File: src/rtl/pipeline_types.sv
// Shared types and default timing constants for the WS2812 receive pipeline.
// Holds the bit decoder -> shift register handoff struct and the default
// cycle counts (50 MHz i_clk) used by bit_decoder.
package pipeline_types;

   // Default cycle constants at 50 MHz
   localparam int unsigned THRESH_CYC_DEF   = 30;    // 0.6 us: high width decoded as 1
   localparam int unsigned RESET_CYC_DEF    = 2500;  // 50 us: low width marking frame reset
   localparam int unsigned MAX_HIGH_CYC_DEF = 100;   // 2 us: high width treated as line error
   localparam int unsigned MIN_HIGH_CYC_DEF = 5;     // glitch-reject width (optional filter)

   // Handoff from bit_decoder to shift_register
   typedef struct packed {
      logic valid_strobe;  // one-cycle pulse: a bit was decoded
      logic decode_bit;    // decoded value, meaningful only with valid_strobe
      logic treset;        // one-cycle pulse: frame reset (long low) seen
   } shift_reg_input_t;

   // Narrow an integer cycle parameter to the 16-bit counter width
   function automatic logic [15:0] to_cyc16(input int unsigned value);
      logic [31:0] wide;
      wide = value;
      return wide[15:0];
   endfunction

   // Increment a 16-bit counter, holding it once it reaches limit
   function automatic logic [15:0] sat_inc16(input logic [15:0] cnt,
                                             input logic [15:0] limit);
      logic [15:0] result;
      if (cnt < limit) begin
         result = cnt + 16'd1;
      end else begin
         result = cnt;
      end
      return result;
   endfunction

endpackage

File: src/rtl/din_synchronizer.sv
// Two-flop synchronizer bringing the raw asynchronous WS2812 line into the
// i_clk domain. Both flops clear to 0 on reset.
module din_synchronizer (
   input  logic i_clk,
   input  logic i_reset_n,
   input  logic i_din,
   output logic din_s
);

   logic meta_r;

   // Two-stage resynchronisation of the serial line
   always_ff @(posedge i_clk or negedge i_reset_n) begin
      if (!i_reset_n) begin
         meta_r <= 1'b0;
         din_s  <= 1'b0;
      end else begin
         meta_r <= i_din;
         din_s  <= meta_r;
      end
   end

endmodule

File: src/rtl/bit_decoder.sv
// WS2812 bit decoder: measures synchronized high/low widths of the serial
// line and emits one strobe per bit (1 when high >= THRESH_CYC), a frame
// reset pulse after RESET_CYC low cycles, and an error pulse for highs that
// last MAX_HIGH_CYC cycles.
// Optional build macro: BIT_DECODER_GLITCH_FILTER_EN -- highs shorter than
// MIN_HIGH_CYC are dropped silently and the low period keeps counting.
module bit_decoder
   import pipeline_types::*;
#(
   parameter int unsigned THRESH_CYC   = THRESH_CYC_DEF,
   parameter int unsigned RESET_CYC    = RESET_CYC_DEF,
   parameter int unsigned MAX_HIGH_CYC = MAX_HIGH_CYC_DEF,
   parameter int unsigned MIN_HIGH_CYC = MIN_HIGH_CYC_DEF
) (
   input  logic             i_clk,
   input  logic             i_reset_n,
   input  logic             i_din,
   output shift_reg_input_t o_shift_reg,
   output logic             o_bit_err
);

   typedef enum logic [1:0] {
      ST_LOW  = 2'd0,
      ST_HIGH = 2'd1,
      ST_ERR  = 2'd2
   } state_t;

   localparam logic [15:0] THRESH_W = to_cyc16(THRESH_CYC);
   localparam logic [15:0] RESET_W  = to_cyc16(RESET_CYC);
   localparam logic [15:0] MAX_W    = to_cyc16(MAX_HIGH_CYC);
   localparam logic [15:0] MIN_W    = to_cyc16(MIN_HIGH_CYC);

`ifdef BIT_DECODER_GLITCH_FILTER_EN
   localparam logic FILTER_EN = 1'b1;
`else
   localparam logic FILTER_EN = 1'b0;
`endif

   logic             din_s;
   logic             din_d_r;
   logic [1:0]       fill_cnt_r;
   logic             primed_s;
   logic             rise_s;
   logic             fall_s;
   logic             glitch_s;

   state_t           state_r;
   state_t           state_s;
   logic [15:0]      low_cnt_r;
   logic [15:0]      low_cnt_s;
   logic [15:0]      high_cnt_r;
   logic [15:0]      high_cnt_s;

   logic             strobe_s;
   logic             bit_s;
   logic             treset_s;
   logic             err_s;

   shift_reg_input_t shift_reg_r;
   logic             bit_err_r;

   din_synchronizer u_sync (
      .i_clk     (i_clk),
      .i_reset_n (i_reset_n),
      .i_din     (i_din),
      .din_s     (din_s)
   );

   // Delayed copy of the synchronized line plus a fill counter: din_d only
   // holds a real line sample three edges after reset, so edges seen before
   // that are artefacts of the cleared pipeline (a line already high at
   // reset release must not look like a rise).
   always_ff @(posedge i_clk or negedge i_reset_n) begin
      if (!i_reset_n) begin
         din_d_r    <= 1'b0;
         fill_cnt_r <= 2'd0;
      end else begin
         din_d_r <= din_s;
         if (fill_cnt_r != 2'd3) begin
            fill_cnt_r <= fill_cnt_r + 2'd1;
         end
      end
   end

   assign primed_s = (fill_cnt_r == 2'd3);
   assign rise_s   = din_s & ~din_d_r & primed_s;
   assign fall_s   = ~din_s & din_d_r;
   assign glitch_s = FILTER_EN & (high_cnt_r < MIN_W);

   // Next-state, counter and pulse decode for the LOW/HIGH/ERR machine
   always_comb begin
      state_s    = state_r;
      low_cnt_s  = low_cnt_r;
      high_cnt_s = high_cnt_r;
      strobe_s   = 1'b0;
      bit_s      = 1'b0;
      treset_s   = 1'b0;
      err_s      = 1'b0;

      case (state_r)
         ST_LOW: begin
            if (rise_s) begin
               // The rise cycle is the first high cycle; the low count is
               // kept so a filtered glitch can resume it.
               high_cnt_s = 16'd1;
               state_s    = ST_HIGH;
            end else begin
               low_cnt_s = sat_inc16(low_cnt_r, RESET_W);
               if (low_cnt_r == (RESET_W - 16'd1)) begin
                  treset_s = 1'b1;
               end else begin
                  treset_s = 1'b0;
               end
            end
         end

         ST_HIGH: begin
            // A fall wins over the error check in the same cycle
            if (fall_s) begin
               state_s = ST_LOW;
               if (glitch_s) begin
                  low_cnt_s = low_cnt_r;
               end else begin
                  low_cnt_s = 16'd1;
                  strobe_s  = 1'b1;
                  bit_s     = (high_cnt_r >= THRESH_W);
               end
            end else if (high_cnt_r >= MAX_W) begin
               state_s = ST_ERR;
               err_s   = 1'b1;
            end else begin
               high_cnt_s = high_cnt_r + 16'd1;
            end
         end

         ST_ERR: begin
            if (!din_s) begin
               state_s   = ST_LOW;
               low_cnt_s = 16'd1;
            end else begin
               state_s = ST_ERR;
            end
         end

         default: begin
            state_s    = ST_LOW;
            low_cnt_s  = 16'd0;
            high_cnt_s = 16'd0;
         end
      endcase
   end

   // State and width counters
   always_ff @(posedge i_clk or negedge i_reset_n) begin
      if (!i_reset_n) begin
         state_r    <= ST_LOW;
         low_cnt_r  <= 16'd0;
         high_cnt_r <= 16'd0;
      end else begin
         state_r    <= state_s;
         low_cnt_r  <= low_cnt_s;
         high_cnt_r <= high_cnt_s;
      end
   end

   // Registered single-cycle output pulses
   always_ff @(posedge i_clk or negedge i_reset_n) begin
      if (!i_reset_n) begin
         shift_reg_r.valid_strobe <= 1'b0;
         shift_reg_r.decode_bit   <= 1'b0;
         shift_reg_r.treset       <= 1'b0;
         bit_err_r                <= 1'b0;
      end else begin
         shift_reg_r.valid_strobe <= strobe_s;
         shift_reg_r.decode_bit   <= bit_s;
         shift_reg_r.treset       <= treset_s;
         bit_err_r                <= err_s;
      end
   end

   assign o_shift_reg = shift_reg_r;
   assign o_bit_err   = bit_err_r;

endmodule

File: config.mk
export PLATFORM = ihp-sg13g2
export DESIGN_NAME = bit_decoder
export DESIGN_NICKNAME = d
export VERILOG_FILES = /design/src/rtl/pipeline_types.sv /design/src/rtl/din_synchronizer.sv /design/src/rtl/bit_decoder.sv
export SDC_FILE = /design/constraint.sdc
export NUM_CORES = 1
export LEC_CHECK = 0
export BUFFER_PORTS_ARGS = -buffer_cell sg13g2_buf_1
export CORE_MARGIN = 24
export CORE_UTILIZATION = 60
export DETAILED_ROUTE_END_ITERATION = 12
export PLACE_DENSITY_LB_ADDON = 0.12
export SYNTH_ARGS = -nofsm -noshare
export SYNTH_HDL_FRONTEND = slang
export SYNTH_SLANG_ARGS = --single-unit
File: constraint.sdc
create_clock -name i_clk -period 1.4 [get_ports i_clk]
set_clock_uncertainty 0.1 [all_clocks]
set_input_delay 0 -clock i_clk [delete_from_list [all_inputs] [get_ports i_clk]]
set_output_delay 0 -clock i_clk [all_outputs]
set_load 0.03 [all_outputs]
==> results of run 1 <==
==> cell usage in the layout (no fill, tap or decap), types with 3 or more instances in the layout <==
| cell type | n |
|---|---|
| o21ai_1 | 11 |
| and3_1 | 4 |
| nor4_1 | 3 |
| nand3_1 | 9 |
| nor3_1 | 7 |
| dfrbpq_1 | 40 |
| buf_4 | 9 |
| inv_1 | 15 |
| nand2b_1 | 3 |
| nand4_1 | 9 |
| buf_1 | 37 |
| a21o_1 | 3 |
| mux2_1 | 5 |
| nor2b_1 | 3 |
| and2_1 | 24 |
| a21oi_1 | 5 |
| dfrbpq_2 | 3 |
| xor2_1 | 5 |
| buf_2 | 6 |
| nand2_1 | 10 |
| nor2_1 | 14 |
==> worst max-delay path: stages (launching register included) <==
cell and delay, ns:
dfrbpq_1 0.18, or4_1 0.23, a221oi_1 0.22, buf_1 0.12
and3_2 0.15, nand3_1 0.11, mux2_1 0.16
==> power by group through the flow <==
stage	combinational [mW]	clock, mW	sequential [mW]
after floorplan	0.235	0	1.85
after global placement	0.309	0	1.85
after detailed placement	0.322	0	1.86
after CTS	0.327	0.533	1.83
after global routing	0.397	0.580	1.84
final	0.352	0.525	1.84
==> logic make-up after synthesis <==
kind of cell | synth area share (%)
AO/OA/AOI/OAI | 6.49
XOR/XNOR | 2.01
buffers and inverters | 3.57
flip-flops | 58.4
multiplexers | 2.52
AND/OR/NAND/NOR | 27.0
==> metrics by stage <==
step | cells | area, sq um | power, mW | setup TNS, ns | worst slack, ns
floorplan | 195 | 3610 | 2.08 | 0 | 0.116
global placement | 219 | 3770 | 2.16 | 0 | 0.0713
detailed placement | 219 | 3770 | 2.18 | 0 | 0.0115
CTS | 235 | 3950 | 2.69 | 0 | 0.0207
global route | 245 | 4040 | 2.82 | -0.322 | -0.0640
finish | 245 | 4040 | 2.71 | -0.00244 | -0.00244
==> how the worst max path moves through the flow <==
stage / end / start / cells after the start / slack (ns)
after floorplan: low_cnt_r[9]$_DFFE_PN0P_ / low_cnt_r[2]$_DFFE_PN0P_ / 7 / 0.12
after global placement: low_cnt_r[9]$_DFFE_PN0P_ / low_cnt_r[2]$_DFFE_PN0P_ / 6 / 0.07
after detailed placement: low_cnt_r[8]$_DFFE_PN0P_ / low_cnt_r[5]$_DFFE_PN0P_ / 6 / 0.01
after CTS: low_cnt_r[4]$_DFFE_PN0P_ / u_sync.din_s$_DFF_PN0_ / 6 / 0.02
after global routing: low_cnt_r[8]$_DFFE_PN0P_ / low_cnt_r[2]$_DFFE_PN0P_ / 7 / -0.06
final: low_cnt_r[4]$_DFFE_PN0P_ / low_cnt_r[2]$_DFFE_PN0P_ / 6 / -0.002
==> routing by layer <==
metal / track usage [%] / share of wire [%] / up-vias
Metal5: 0 / 0 / -
Metal4: 0.206 / 7.4 / 0
Metal3: 8.26 / 45 / 85
Metal2: 12.2 / 48 / 704
Metal1: - / - / 806
==> what timing repair did <==
item | in CTS | in global routing
endpoints found under the setup margin | 2 | 18
setup buffers | 1 | 10
pin swaps | 1 | 9
resized for setup | 1 | 5
hold buffers | 1 | 0
hold endpoints to repair | 1 | 0
==> area by class of cell <==
| class | instances | area [sq um] | area share (%) |
|---|---|---|---|
| inverters | 10 | 54.4 | 1.35 |
| clock inverters | 5 | 27.2 | 0.674 |
| multi-input cells | 134 | 1370 | 34.0 |
| flip-flops and latches | 43 | 2110 | 52.3 |
| clock buffers | 9 | 131 | 3.24 |
| repair buffers | 44 | 339 | 8.41 |
==> results.py, run 1 <==
metrics = {
    "floorplan": {
        "core_area_sq_mm": 0.00555,
        "floorplan.die.width_um": 126,
        "die_area_sq_mm": 0.0158,
        "pin_count": 7,
        "tap_cells": 0,
        "rows": 19,
        "fp.dieH_um": 126,
        "start_util_pct": 65.0,
    },
    "status": {
        "status": "complete, but fails checks",
        "violations": "setup timing",
    },
    "layout": {
        "diodes": 0,
        "fillers": 246,
        "nets": 245,
        "post-route-util_pct": 72.7,
        "drive_gt1_share_pct": 10.2,
        "area_growth_pct": 11.9,
    },
    "global_routing": {
        "grt_overflow_total": 0,
        "antenna_found_initial": 0,
        "grt_max_degree": 9,
        "track_usage_pct": 5.06,
        "grt_pass1_vias": 1568,
        "grt_pass1_wl_um": 9050,
    },
    "sta": {
        "final_hold_viol_count": 0,
        "max_freq_mhz": 713,
        "worst_pin_slew_ns": 0.215,
        "layout_setup_ws_ns": -0.00244,
        "period_share_pct": 100,
        "min_period_ns": 1.40,
        "fin_hold_ws_ns": 0.0198,
        "finalSetupViolations": 1,
        "drv_fanout": 0,
        "rsz0062_at_grt": "true",
        "drv_slew": 0,
        "slew_headroom_pct": 91.4,
    },
    "clocking": {
        "cts_max_path_buffers": 2,
        "cts-buffers-inserted": 9,
        "clock-root-buffer": "buf_4",
        "cts_tree": "built",
        "clock_sinks": 43,
        "htree_levels": 3,
        "clock_latency_ns": 0.22,
        "clkTransAtPathRegs_ns": 0.05,
    },
    "placed_design": {
        "dp_hpwl_um": 4000,
        "gp_congestion": 0.474,
        "port_buffers": 6,
    },
    "power_and_ir_drop": {
        "seq_power_share_pct": 67.7,
        "power_frac_comb_pct": 13.0,
        "vdd_drop_max_mv": 5.02,
        "p_int_mw": 2.19,
        "power_density_mw_per_mm2": 673,
        "switching_share_pct": 19.5,
        "clock_power_share_pct": 19.4,
        "leakagePower_nw": 117,
        "switchingPower_uw": 528,
    },
    "setup_path": {
        "rr_worst_depth": 6,
        "path_max_fanout": 4,
        "startpoint_type": "flip-flop",
        "critPathKind": "reg2reg",
        "worstPathArrival_ns": 1.41,
        "endpoint_kind": "flip-flop",
        "rr_endpoint": "low_cnt_r[4]$_DFFE_PN0P_",
        "reg2reg_slack_ns": -0.002,
        "r2r_start": "low_cnt_r[2]$_DFFE_PN0P_",
        "critPathRequiredTime_ns": 1.40,
    },
    "logic_synthesis": {
        "synth_top_cell_area_share_pct": 58.4,
        "yosysTopAreaCell": "dfrbpq_1",
        "syn_area_sq_mm": 0.00361,
        "synth_cell_types": 33,
        "yosysSeqAreaShare_pct": 58.4,
        "synthTopCellsByArea": "dfrbpq_1 58%, and2_1 6.0%, nor2_1 2.8%, o21ai_1 2.8%, nand4_1 2.7%",
        "ys_ff_latch": 43,
        "yosysWarningCount": 1,
        "syn_inst": 195,
        "synth_most_common_cell": "dfrbpq_1",
        "synth_common_cells": "43 x dfrbpq_1, 24 x and2_1, 14 x nor2_1",
        "synth_nets": 198,
        "synth_ff_type": "dfrbpq_1",
        "syn_area_per_cell_sq_um": 18.5,
    },
    "routing": {
        "firstDrtPassIters": 4,
        "routed_via_density": 6.51,
        "drc": 0,
        "wl_per_cell_um": 22.5,
        "vias": 1595,
        "detail-route-antenna-nets": 0,
        "dr.first_iter.drc_count": 67,
        "wirelength_um": 5510,
        "wl_metal2_um": 2640,
        "wl_metal4_um": 408,
        "wl_metal3_um": 2460,
    },
    "job": {
        "drv_cap": 0,
    },
    "worst_hold_path": {
        "hp-class": "in2async",
    },
}
No activity file was read; power rests on OpenSTA's default activity.
==> inputs of run 2 (changes only) <==
CTS_BUF_LIST = sg13g2_buf_16   (was not set)
==> results.py, run 2 (same netlist as run 1, synthesis figures left out) <==
metrics = {
    "floorplan": {
        "rows": 19,
        "die_area_sq_mm": 0.0158,
        "fp.dieH_um": 126,
        "floorplan.die.width_um": 126,
        "tap_cells": 0,
        "core_area_sq_mm": 0.00555,
        "start_util_pct": 65.0,
        "pin_count": 7,
    },
    "placed_design": {
        "dp_hpwl_um": 4000,
        "placed_cells": 219,
        "port_buffers": 6,
        "gp_congestion": 0.474,
        "placedInstanceArea_sq_mm": 0.00377,
        "post-place-ws_ns": 0.0115,
    },
    "power_and_ir_drop": {
        "power_frac_comb_pct": 10.1,
        "p_int_mw": 2.89,
        "power_mw": 3.53,
        "leakagePower_nw": 112,
        "seq_power_share_pct": 52.3,
        "power_density_mw_per_mm2": 822,
        "clock_power_share_pct": 37.6,
        "switchingPower_uw": 638,
        "switching_share_pct": 18.1,
        "vdd_drop_max_mv": 10.4,
    },
    "global_routing": {
        "track_usage_pct": 5.26,
        "antenna_found_initial": 0,
        "grt_pass1_vias": 1579,
        "grt_max_degree": 9,
        "grt_pass1_wl_um": 9290,
        "grt_overflow_total": 0,
    },
    "setup_path": {
        "rr_worst_depth": 6,
        "worstPathCellList": "or4_1 > a221oi_1 > buf_1 > and3_2 > nand3_1 > mux2_1",
        "cp_num_buf_inv": 1,
        "path_depth": 6,
        "reg2reg_slack_ns": -0.04,
        "critPathRequiredTime_ns": 1.34,
        "critPathTopFamily": "simple AND/OR/NAND/NOR gates",
        "max_stage_delay_ns": 0.25,
        "worstPathArrival_ns": 1.38,
        "critPathSlowestCell": "a221oi_1",
        "path_max_fanout": 4,
        "startpoint_type": "flip-flop",
        "critPathKind": "reg2reg",
        "endpoint_kind": "flip-flop",
    },
    "routing": {
        "vias": 1576,
        "detail-route-antenna-nets": 0,
        "firstDrtPassIters": 4,
        "wl_per_cell_um": 23.0,
        "wirelength_um": 5590,
        "routed_via_density": 6.49,
        "dr.first_iter.drc_count": 80,
        "drc": 0,
    },
    "worst_hold_path": {
        "hp-class": "in2async",
    },
    "sta": {
        "worst_pin_slew_ns": 0.246,
        "fin_hold_ws_ns": 0.0881,
        "period_share_pct": 103,
        "drv_slew": 0,
        "max_freq_mhz": 696,
        "drv_fanout": 0,
        "finalSetupViolations": 3,
        "tns_ns": -0.0547,
        "final_hold_viol_count": 0,
        "min_period_ns": 1.44,
        "slew_headroom_pct": 90.2,
        "rsz0062_at_grt": "true",
        "layout_setup_ws_ns": -0.0360,
    },
    "clocking": {
        "htree_levels": 3,
        "clock_latency_ns": 0.16,
        "cts_max_path_buffers": 2,
        "clkTransAtPathRegs_ns": 0.02,
        "cts_tree": "built",
        "clock-root-buffer": "buf_16",
        "clock_sinks": 43,
        "cts-buffers-inserted": 9,
    },
    "layout": {
        "fin_cells": 243,
        "fin_area_sq_mm": 0.00430,
        "area_growth_pct": 19.1,
        "fillers": 211,
        "nets": 243,
        "mostFrequentLayoutCell": "dfrbpq_1",
        "multiInputGateArea_sq_mm": 0.00137,
        "layout_common_cells": "41 x dfrbpq_1, 35 x buf_1, 24 x and2_1",
        "seq_area_sq_mm": 0.00211,
        "post-route-util_pct": 77.4,
        "drive_gt1_share_pct": 9.88,
        "diodes": 0,
    },
    "status": {
        "status": "complete, but fails checks",
        "violations": "setup timing",
    },
    "job": {
        "drv_cap": 0,
    },
}
==> run 2: cell types whose count changed in the layout (fill, tap and decap cells not counted), sizes merged <==
cell  before  now
buf       52   50
==> run 2: final cells by class <==
class,instances,area share [%]
Clock buffer,9,9.50
Sequential cell,43,49.1
Multi-Input combinational cell,134,31.9
Inverter,10,1.27
Timing Repair Buffer,42,7.56
Clock inverter,5,0.633
==> run 2: final timing paths <==
kind                                               start                          to
worst min-delay path                           i_reset_n    low_cnt_r[3]$_DFFE_PN0P_
worst min register to register   u_sync.meta_r$_DFF_PN0_      u_sync.din_s$_DFF_PN0_
min in group i_clk               u_sync.meta_r$_DFF_PN0_      u_sync.din_s$_DFF_PN0_
worst max register to register  low_cnt_r[3]$_DFFE_PN0P_    low_cnt_r[4]$_DFFE_PN0P_
max in group asynchronous                      i_reset_n  high_cnt_r[15]$_DFFE_PN0P_
worst max-delay path            low_cnt_r[3]$_DFFE_PN0P_    low_cnt_r[4]$_DFFE_PN0P_
==> run 2: metal layers <==
layer   GRT usage, %  up-vias  wire length, um
Metal5             0        -               23
Metal4         0.324        3              438
Metal3          8.28       78             2410
Metal2          13.0      692             2720
Metal1             -      803                -
==> run 2: power groups by stage <==
| stage | logic, mW | clock network [mW] | registers [mW] |
|---|---|---|---|
| 3_5_place_dp | 0.322 | 0 | 1.86 |
| 6_report | 0.356 | 1.33 | 1.85 |
| 3_3_place_gp | 0.309 | 0 | 1.85 |
| 5_1_grt | 0.402 | 1.39 | 1.86 |
| 4_1_cts | 0.329 | 1.34 | 1.84 |
| 2_1_floorplan | 0.235 | 0 | 1.85 |
==> run 2: repair_timing <==
action	in CTS	in global routing
endpoints found under the setup margin	0	17
endpoints found under the hold margin	1	0
hold buffers	1	0
setup buffers	0	9
resized for setup	0	5
